$ cat config.mk
export PLATFORM = asap7
export DESIGN_NAME = pipe_stall_ctrl
export DESIGN_NICKNAME = d
export VERILOG_FILES = /design/src/rtl/pipe_stall_ctrl.sv
export SDC_FILE = /design/constraint.sdc
export NUM_CORES = 1
export LEC_CHECK = 0
export BUFFER_PORTS_ARGS = -buffer_cell BUFx4_ASAP7_75t_R
export CAP_MARGIN = 20
export CORE_MARGIN = 1
export CORE_UTILIZATION = 25
export CORNER = TC
export DETAILED_ROUTE_END_ITERATION = 10
export GPL_TIMING_DRIVEN = 0
export SLEW_MARGIN = 20
export SYNTH_ARGS = -nofsm -noshare
export SYNTH_HDL_FRONTEND = slang
export SYNTH_SLANG_ARGS = --single-unit
export TNS_END_PERCENT = 100
$ cat constraint.sdc
# times in ps, capacitances in fF
create_clock -name clk -period 465 [get_ports clk]
set_clock_uncertainty 5 [all_clocks]
set_input_delay 23.25 -clock clk [delete_from_list [all_inputs] [get_ports clk]]
set_output_delay 23.25 -clock clk [all_outputs]
set_load 1 [all_outputs]
$ cat src/rtl/pipe_stall_ctrl.sv
// Pipeline interlock: load-use and mult/div hazard stalls, branch flush,
// mult/div busy sequencer and saturating stall-cycle counter.
module pipe_stall_ctrl #(
    parameter int MULT_CYCLES = 4,
    parameter int DIV_CYCLES  = 32,
    parameter int CNT_W       = 6,
    parameter int STALLCNT_W  = 16
) (
    input  logic                  clk,
    input  logic                  reset,
    input  logic                  IDEX_MemRead,
    input  logic [4:0]            IDEX_RegisterRt,
    input  logic [4:0]            IFID_RegisterRs,
    input  logic [4:0]            IFID_RegisterRt,
    input  logic                  IFID_MemWrite,
    input  logic                  IFID_ReadsHiLo,
    input  logic                  IFID_IsMD,
    input  logic                  MD_Start,
    input  logic                  MD_IsDiv,
    input  logic                  Branch_Taken,
    output logic                  PCWrite,
    output logic                  IFID_Write,
    output logic                  IDEX_Bubble,
    output logic                  IFID_Flush,
    output logic                  MD_Busy,
    output logic                  MD_Done,
    output logic [STALLCNT_W-1:0] Stall_Count
);

    typedef enum logic {
        S_IDLE,
        S_RUN
    } state_t;

    localparam logic [CNT_W-1:0] MULT_LD = CNT_W'(MULT_CYCLES - 1);
    localparam logic [CNT_W-1:0] DIV_LD  = CNT_W'(DIV_CYCLES - 1);

    state_t                r_state;
    logic [CNT_W-1:0]      r_cnt;
    logic                  r_busy;
    logic                  r_done;
    logic [STALLCNT_W-1:0] r_stall_cnt;

    logic w_rt_hit;
    logic w_load_use;
    logic w_md_haz;
    logic w_stall;

    // A store of the loaded register is covered by mem-to-mem forwarding.
    assign w_rt_hit   = (IDEX_RegisterRt == IFID_RegisterRt) && !IFID_MemWrite;
    assign w_load_use = IDEX_MemRead && (IDEX_RegisterRt != 5'd0) &&
                        ((IDEX_RegisterRt == IFID_RegisterRs) || w_rt_hit);
    assign w_md_haz   = r_busy && (IFID_ReadsHiLo || IFID_IsMD);
    assign w_stall    = (w_load_use || w_md_haz) && !Branch_Taken;

    assign PCWrite     = !w_stall;
    assign IFID_Write  = !w_stall;
    assign IDEX_Bubble = w_stall || Branch_Taken;
    assign IFID_Flush  = Branch_Taken;

    assign MD_Busy     = r_busy;
    assign MD_Done     = r_done;
    assign Stall_Count = r_stall_cnt;

    always_ff @(posedge clk or posedge reset) begin
        if (reset) begin
            r_state <= S_IDLE;
            r_cnt   <= '0;
            r_busy  <= 1'b0;
            r_done  <= 1'b0;
        end else begin
            r_done <= 1'b0;
            unique case (r_state)
                S_IDLE: begin
                    if (MD_Start) begin
                        r_state <= S_RUN;
                        r_busy  <= 1'b1;
                        r_cnt   <= MD_IsDiv ? DIV_LD : MULT_LD;
                    end
                end
                S_RUN: begin
                    if (r_cnt == '0) begin
                        r_state <= S_IDLE;
                        r_busy  <= 1'b0;
                        r_done  <= 1'b1;
                    end else begin
                        r_cnt <= r_cnt - CNT_W'(1);
                    end
                end
            endcase
        end
    end

    always_ff @(posedge clk or posedge reset) begin
        if (reset) begin
            r_stall_cnt <= '0;
        end else if (w_stall && (r_stall_cnt != '1)) begin
            r_stall_cnt <= r_stall_cnt + STALLCNT_W'(1);
        end
    end

endmodule

## Word level (Yosys, flattened, before mapping)

Index checks and enable logic that the tools add are counted.

- Add/subtract/negate cells: 2
- Eq/ne operators: 6
- Mux-type cells: 12
- Bitwise operators: 1
- Reduce and logical (&&, ||, !) cells: 17

Operators with widths:

| cell | count |
|---|---|
| 16-bit by 1-bit adder with 16-bit output, second input constant | 1 |
| 16-bit != test, second input constant | 1 |
| 6-bit two-way mux | 2 |
| 6-bit one-hot mux with 2 select lines | 1 |
| 5-bit == test | 2 |
| 1-bit logical AND | 6 |
| 6-bit logical NOT | 1 |
| 1-bit two-way mux | 6 |
| 6-bit by 1-bit subtractor with 6-bit output, second input constant | 1 |
| 5-bit two-way mux | 1 |
| 5-bit nonzero test | 1 |
| 1-bit logical OR | 4 |
| 2-bit != test, second input constant | 2 |
| 1-bit one-hot mux with 2 select lines | 2 |
| 2-bit AND reduction | 2 |
| 1-bit logical NOT | 3 |
| 2-bit by 1-bit != test with 1-bit output, second input constant | 1 |
| 1-bit inverter | 1 |

- Flip-flop bits (word level): 25
- Input port bits: 24
- Output and inout port bits: 22
- Word-level logic and storage cells: 43

## Logic depth before layout (Yosys ltp)

Gate-level depths: netlist of run 1.

- Depth in word-level cells: 7
- Depth in mapped cells: 8
- Gate-level depth less buffers: 6

## Worst setup path after synthesis of run 1

Ideal clock, no wire load.

- Kind: reg2reg
- From: register r_stall_cnt[1], in the netlist Stall_Count[1]
- To: register r_stall_cnt[11], in the netlist Stall_Count[11]
- Setup time: 25.6 ps
- Arrival: 307.0 ps
- Required time: 434.4 ps
- Slack: 127.4 ps
- Cell stages (with the launch flop): 9
- Path buffers: 2
- Clock period less this slack: 337.6 ps
- Cell sequence: DFFASRHQNx1 -> OR4x2 -> OR4x1 -> BUFx6f -> OA221x2 -> OAI21x1 -> BUFx6f -> OR3x1 -> XNOR2x1

- Longest elaborated chain between the ends: 2
- Elaborated cells between the ends (all ways): 3
- Those cells by class: 1 x add/sub; 1 x eq/ne; 1 x reduce/logical

Ends and longest elaborated chain:

| element | RTL line | source |
|---|---|---|
| start, declared | 42 | `logic [STALLCNT_W-1:0] r_stall_cnt;` |
| start signal, assigned | 98 | `r_stall_cnt <= r_stall_cnt + STALLCNT_W'(1);` |
| branches (longest 2 deep; another with 16-bit by 1-bit adder with 16-bit output) | - |  |

Parallel ways; which one is timed is not known.
A chain may end at the register's enable or synchronous reset.

## Worst setup path in the final report of run 1

- From: register r_stall_cnt[1], in the netlist Stall_Count[1]
- To: register r_stall_cnt[2], in the netlist Stall_Count[2]

The elaborated chain is that of the path after synthesis.

==> results of run 1 <==
registers in the layout, indices dropped and copies added (netlist names):
name,count
MD_Busy,1
r_state,1
MD_Done,1
Stall_Count,16
r_cnt,6
worst paths after layout:
| path | endpoint | slack, ps | startpoint | cells after the start |
|---|---|---|---|---|
| worst max-delay path | Stall_Count[2] | 106 | Stall_Count[1] | 8 |
| worst min-delay path | Stall_Count[15] | 4 | Branch_Taken | 4 |
| worst max register to register | Stall_Count[2] | 106 | Stall_Count[1] | 8 |
| worst min register to register | MD_Busy | 51 | MD_Busy | 1 |
| max in group asynchronous | Stall_Count[9] | 395 | reset | 2 |
| min in group asynchronous | r_cnt[0] | 24 | reset | 2 |
per-layer routing:
layer / GRT usage / wire [um]
M7: 0 / 0
M6: 0 / 0
M5: 0.0211 / 34
M4: 0.0145 / 22
M3: 0.0786 / 181
M2: 0.0772 / 138
Yosys cell counts (4+ instances only):
| cell type | n | area share |
|---|---|---|
| AO21x1 | 8 | 0.033 |
| DFFASRHQNx1 | 25 | 0.45 |
| INVx1 | 27 | 0.056 |
| XNOR2x1 | 6 | 0.049 |
| AND2x2 | 4 | 0.016 |
| OR4x2 | 6 | 0.033 |
| OAI21x1 | 6 | 0.033 |
| NAND2x1 | 4 | 0.016 |
| BUFx2 | 4 | 0.014 |
| XNOR2x2 | 15 | 0.11 |
timing repair:
action | in CTS | in global routing
hold buffers | 1 | 0
setup buffers | 0 | 0
endpoints found under the hold margin | 2 | 0
critical path, stage by stage, from the launching register on:
cell and delay [ps]:
DFFASRHQNx1 84, OR4x2 58, OR4x1 44, BUFx6f 23, OA221x2 34, OAI21x1 16, BUFx6f 30, OR3x2 23
XNOR2x1 21
cells by family (layout without fill, tap and decap cells):
kind of cell	after synthesis	in the layout	synth area share
other	1	25	0.00206
AND/OR/NAND/NOR	34	34	0.159
buffers and inverters	33	83	0.0832
XOR/XNOR	22	22	0.170
AO/OA/AOI/OAI	26	26	0.139
flip-flops	25	25	0.447
power by group through the flow:
stage	registers, mW	logic [mW]	clock network (mW)
2_1_floorplan	0.0990	0.0847	0
3_3_place_gp	0.101	0.119	0
3_5_place_dp	0.102	0.120	0
4_1_cts	0.0994	0.120	0.0361
5_1_grt	0.101	0.125	0.0372
6_report	0.0991	0.118	0.0347
through the flow:
step / setup WS [ps] / cell area, um2
2_1_floorplan: 127 / 22.3
3_3_place_gp: 112 / 28.8
3_5_place_dp: 111 / 28.8
4_1_cts: 108 / 29.3
5_1_grt: 97.1 / 29.3
6_report: 106 / 29.3
final cells by class:
| cell class | count | area [um2] | area share |
|---|---|---|---|
| multi-input combinational | 82 | 9.93 | 0.339 |
| sequential | 25 | 9.48 | 0.324 |
| timing repair buffer | 46 | 4.67 | 0.159 |
| tap | 66 | 1.92 | 0.0657 |
| inverter | 27 | 1.18 | 0.0403 |
| tie | 25 | 1.09 | 0.0374 |
| buffer | 6 | 0.583 | 0.0199 |
| clock buffer | 4 | 0.423 | 0.0144 |
==> results.yml, run 1 <==
outcome:
  outcome: "complete, no violations"
synthesis:
  syn_avg_cell_area_um2: 0.150
  ys_warn_count: 1
  async_flop_share: 1.00
  yosys_most_used_dff: "DFFASRHQNx1"
  synth-seq-area-share: 0.447
  syn_inst: 141
  yosysUniqueCellTypes: 29
  ys_seq_elements: 25
  synth.cell_area_um2: 21.2
floorplan:
  core_um2: 81.8
  rows: 33
  die_width_um: 11.2
  die-area_um2: 126
  initial_core_util: 0.259
  fp.dieH_um: 11.2
  io-pin-count: 46
drt:
  first_pass_iters: 3
  viasPerCell: 5.12
  vias: 1440
  avgRoutedWirePerCell_um: 1.34
  ant_nets: 0
  drtIter0Drc: 32
  wirelength_um: 377
  route.detailed.drc: 0
worst_setup_path:
  crit_required_ps: 492
  critical_path_class: "reg2reg"
  arrival_ps: 386
  cp_max_fo: 10
  worst_setup_path_start_kind: "register"
  critPathCaptureType: "register"
layout:
  nNetsFinal: 240
  fin_util: 0.358
  num-fill-cells: 408
  final_common_cell: "BUFx4"
  drive_above_1_share: 0.433
  stdcell_count: 281
  n_antenna_cell: 0
  final_cell_mix: "BUFx4, INVx1, DFFASRHQNx1, TIEHIx1, XNOR2x2"
  area.growth.synth_to_final_pct: 38.0
cts:
  clk_path_buf_depth: 2
  tritoncts: "done"
  clk_pin_slew_ps: 43
  clockRootBuffer: "BUFx2"
  clock_latency_ps: 50
  cts_sinks: 25
  post_cts_resized: 0
  htree_levels: 1
  numCtsBuffers: 3
grt:
  grt_pass1_vias: 1488
  grt_pass1_wl_um: 637
  grt_use_total: 0.0390
  grt_max_degree: 26
  overflow: 0
power:
  p_leak_nw: 22.7
  p_int_uw: 165
  switchingPower_uw: 87.0
  power_frac_seq: 0.393
  netSwitchingFraction: 0.345
  p_clk_frac: 0.138
  finalPower_uw: 252
  peakVddDrop_mv: 1.77
  powerDensity_nw_per_um2: 8610
  combPwrFrac: 0.469
place:
  portBuffers: 45
  place_inst: 276
  place.detailed.hpwl_um: 319
  gp_congestion: 0.491
sta:
  min_period_over_period: 0.773
  slew_viol_final: 0
  worst_pin_slew_ps: 215
  fmax_mhz: 2780
  fin_crit_ps: 359
  rsz0062_at_grt: "no"
  relSlewSlack: 0.328
  finalSetupViolations: 0
  holdWs_ps: 3.64
  hold_viol_final: 0
  fin_tns_setup_ps: 0
worst_hold_path:
  hold_path_class: "in2reg"
flow_run:
  drv_cap: 0
Note: power is estimated with default switching activity, not from simulation.
==> inputs of run 2 (changes only) <==
Clock period 465 ps to 360 ps, I/O delays scaled along.
==> results.yml, run 2 (synthesized netlist as in run 1, its figures left out) <==
power:
  power_frac_seq: 0.379
  p_clk_frac: 0.135
  combPwrFrac: 0.485
  powerDensity_nw_per_um2: 11200
  peakVddDrop_mv: 2.28
  p_int_uw: 217
  switchingPower_uw: 113
  p_leak_nw: 23.0
  netSwitchingFraction: 0.343
layout:
  multi_input_area_um2: 9.93
  stdcell_count: 285
  num-fill-cells: 407
  nNetsFinal: 244
  drive_above_1_share: 0.443
  largest_reg_flops: 16
  area.growth.synth_to_final_pct: 39.5
  final_common_cell: "BUFx4"
  final_cell_mix: "BUFx4, INVx1, DFFASRHQNx1, TIEHIx1, XNOR2x2"
  fin_util: 0.362
  regArea_um2: 9.48
  n_antenna_cell: 0
outcome:
  outcome: "complete, no violations"
worst_setup_path:
  cp_max_fo: 10
  crit_chain: "OR4x2, OR4x1, BUFx6f, OA221x2, OAI21x1, BUFx6f, OR3x1, XNOR2x1"
  worst_setup_path_start_kind: "register"
  crit_required_ps: 387
  cp.depth: 8
  critPathCaptureType: "register"
  worst-path-buf-inv: 2
  arrival_ps: 374
  worstRegToRegCells: 8
  crit_top_cell: "BUFx6f"
  r2r_setup_slack_ps: 13
  cp_slowest_cell: "DFFASRHQNx1"
  critical_path_class: "reg2reg"
  critical_path.max_stage_delay_ps: 77
  cpLargestDelayFamily: "simple AND/OR/NAND/NOR gates"
drt:
  drt-m2-wl_um: 137
  routed-wl-m3_um: 181
  route.detailed.drc: 0
  drtIter0Drc: 28
  viasPerCell: 5.13
  m4_length_um: 23
  wirelength_um: 377
  first_pass_iters: 3
  avgRoutedWirePerCell_um: 1.32
  ant_nets: 0
  vias: 1463
floorplan:
  die-area_um2: 126
  die_width_um: 11.2
  fp.dieH_um: 11.2
  rows: 33
  io-pin-count: 46
  core_um2: 81.8
  initial_core_util: 0.259
flow_run:
  drv_cap: 0
place:
  gp_congestion: 0.491
  portBuffers: 45
  place_ws_ps: 5.89
  place_inst: 276
  place.detailed.hpwl_um: 319
grt:
  grt_max_degree: 26
  grt_pass1_wl_um: 641
  overflow: 0
  grt_pass1_vias: 1498
  grt_use_total: 0.0392
sta:
  fin_crit_ps: 347
  rsz0062_at_grt: "no"
  finalSetupViolations: 0
  fin_tns_setup_ps: 0
  worst_pin_slew_ps: 216
  fmax_mhz: 2880
  slew_viol_final: 0
  min_period_over_period: 0.964
  hold_viol_final: 0
  setup_slack_ps: 13.0
  relSlewSlack: 0.326
cts:
  clockRootBuffer: "BUFx2"
  htree_levels: 1
  cts_sinks: 25
  post_cts_resized: 0
  clock_latency_ps: 51
  numCtsBuffers: 3
  clk_path_buf_depth: 2
  tritoncts: "done"
  clk_pin_slew_ps: 41
worst_hold_path:
  hold_path_class: "in2reg"
  min_delay_path_depth: 4
[run 2: final timing paths]
check                                from              end
max in group asynchronous           reset   Stall_Count[9]
max                        Stall_Count[0]  Stall_Count[11]
min                              MD_Start          MD_Busy
min reg2reg                       MD_Busy          MD_Busy
max reg2reg                Stall_Count[0]  Stall_Count[11]
min in group asynchronous           reset         r_cnt[0]
[run 2: metrics by stage]
step	hold WS (ps)	area [um2]	power, mW
final	6.21	29.6	0.331
after global routing	4.30	29.6	0.346
after CTS	3.01	29.4	0.330
after detailed placement	51.1	28.8	0.286
after global placement	51.2	28.8	0.284
after floorplan	21.7	22.3	0.237
[run 2: timing repair]
item                                   4_1_cts  5_1_grt
setup buffers                                0        2
endpoints found under the hold margin        6        0
setup endpoints to repair                    0        9
hold buffers                                 3        0
[run 2: routing by layer]
layer  global-route usage  share of wire
M7                      0              0
M6                      0              0
M5                 0.0211          0.090
M4                 0.0142          0.061
M3                 0.0793           0.48
M2                 0.0774           0.36
[run 2: layout make-up]
| cell class | count | share of cell area |
|---|---|---|
| Buffer | 6 | 0.0197 |
| Clock buffer | 4 | 0.0143 |
| Inverter | 27 | 0.0399 |
| Multi-Input combinational cell | 82 | 0.335 |
| Sequential cell | 25 | 0.320 |
| Tap cell | 66 | 0.0650 |
| Tie cell | 25 | 0.0369 |
| Timing Repair Buffer | 50 | 0.168 |
[run 2: worst min-delay path, stage by stage]
cell and delay (ps):
BUFx2 15, BUFx4 25, NAND2x1 14, AOI21x1 10
[run 2: power by group through the flow]
stage	registers [mW]	logic [mW]	clock network, mW
2_1_floorplan	0.128	0.109	0
6_report	0.125	0.161	0.0447
3_5_place_dp	0.131	0.155	0
5_1_grt	0.128	0.170	0.0480
3_3_place_gp	0.131	0.153	0
4_1_cts	0.128	0.155	0.0466
==> inputs of run 3 (changes only) <==
Settings changed: CTS_BUF_LIST set to BUFx8_ASAP7_75t_R, SKIP_CTS_REPAIR_TIMING set to 1, SLEW_MARGIN 20 to 25.
==> results.yml, run 3 (synthesized netlist as in run 1, its figures left out) <==
outcome:
  outcome: "complete, no violations"
cts:
  tritoncts: "done"
  clk_pin_slew_ps: 18
  numCtsBuffers: 3
  clk_path_buf_depth: 2
  clock_latency_ps: 46
  htree_levels: 1
  cts_sinks: 25
  clockRootBuffer: "BUFx8"
grt:
  m2_usage: 0.0769
  grt_pass1_vias: 1488
  grt_use_total: 0.0391
  grt_max_degree: 26
  use_m4: 0.0148
  grtUsagem3: 0.0781
  grt_pass1_wl_um: 636
  overflow: 0
  top_usage_layer: "M3"
sta:
  holdWs_ps: 0.267
  rsz0062_at_grt: "no"
  relSlewSlack: 0.744
  finalSetupViolations: 0
  hold_viol_final: 0
  min_period_over_period: 0.976
  fin_tns_setup_ps: 0
  fin_crit_ps: 351
  fmax_mhz: 2850
  worst_pin_slew_ps: 82.1
  slew_viol_final: 0
drt:
  wirelength_um: 377
  first_pass_iters: 3
  vias: 1460
  avgRoutedWirePerCell_um: 1.33
  drtIter0Drc: 33
  ant_nets: 0
  route.detailed.drc: 0
  viasPerCell: 5.16
worst_setup_path:
  cp_max_fo: 10
  crit_required_ps: 383
  crit_chain: "OR4x2, OR4x1, BUFx6f, OA221x2, OAI21x1, BUFx6f, OR3x2, XNOR2x1"
  critPathCaptureType: "register"
  critical_path.max_stage_delay_ps: 76
  arrival_ps: 374
  cp_slowest_cell: "DFFASRHQNx1"
  crit_top_cell: "BUFx6f"
  worst_setup_path_start_kind: "register"
  r2r_setup_slack_ps: 9
  worst-path-buf-inv: 2
  cpLargestDelayFamily: "simple AND/OR/NAND/NOR gates"
  critical_path_class: "reg2reg"
layout:
  n_antenna_cell: 0
  regArea_um2: 9.48
  multi_input_area_um2: 9.93
  nNetsFinal: 242
  final_cell_mix: "BUFx4, INVx1, DFFASRHQNx1, TIEHIx1, XNOR2x2"
  area.growth.synth_to_final_pct: 40.1
  largest_reg_flops: 16
  drive_above_1_share: 0.438
  fin_util: 0.363
  final_common_cell: "BUFx4"
  num-fill-cells: 408
power:
  peakVddDrop_mv: 2.35
  powerDensity_nw_per_um2: 11300
  p_leak_nw: 23.3
  finalPower_uw: 337
floorplan:
  io-pin-count: 46
  die_width_um: 11.2
  die-area_um2: 126
  fp.dieH_um: 11.2
  initial_core_util: 0.259
  core_um2: 81.8
  rows: 33
flow_run:
  drv_cap: 0
place:
  gp_congestion: 0.491
  place.detailed.hpwl_um: 319
  portBuffers: 45
worst_hold_path:
  hold_path_class: "in2reg"
## run 3: worst register-to-register path, delay by kind of cell, from the launching register on
kind,cells,stage delay (ps)
AOI/OAI and AO/OA,2,51
xor gates and xnor gates,1,21
buffers and inverters,2,54
DFF,1,76
and+or+nand+nor,3,126
## run 3: per-stage QoR
stage | cells | worst slack, ps | cell area, um2
2_1_floorplan | 165 | 22.4 | 22.3
3_3_place_gp | 276 | 6.53 | 28.8
3_5_place_dp | 276 | 5.89 | 28.8
4_1_cts | 280 | 9.81 | 29.4
5_1_grt | 283 | 0.0429 | 29.7
6_report | 283 | 8.73 | 29.7
## run 3: final cells by class
class | count | area share
plain buffers | 6 | 0.0196
clock buffers | 3 | 0.0177
clock inverters | 1 | 0.00196
inverters | 27 | 0.0397
multi-input cells | 82 | 0.334
flip-flops and latches | 25 | 0.319
well taps | 66 | 0.0647
tie cells | 25 | 0.0368
repair buffers | 48 | 0.167
## run 3: worst paths after layout
path / from / end / cells past startpoint
min: MD_Start / MD_Busy / 3
min reg2reg: MD_Busy / MD_Busy / 1
max reg2reg: Stall_Count[1] / Stall_Count[2] / 8
max: Stall_Count[1] / Stall_Count[2] / 8
min in group asynchronous: reset / Stall_Count[0] / 3
max in group asynchronous: reset / Stall_Count[9] / 4
## run 3: layer usage
metal	part of all wire	wire length (um)
M3	0.48	180
M7	0	0
M2	0.36	137
M4	0.064	24
M5	0.090	34
M6	0	0
## run 3: report_power, final
group | switching [mW] | internal (mW)
combinational | 0.0646 | 0.0891
clock | 0.0255 | 0.0292
sequential | 0.0236 | 0.105
total | 0.114 | 0.224
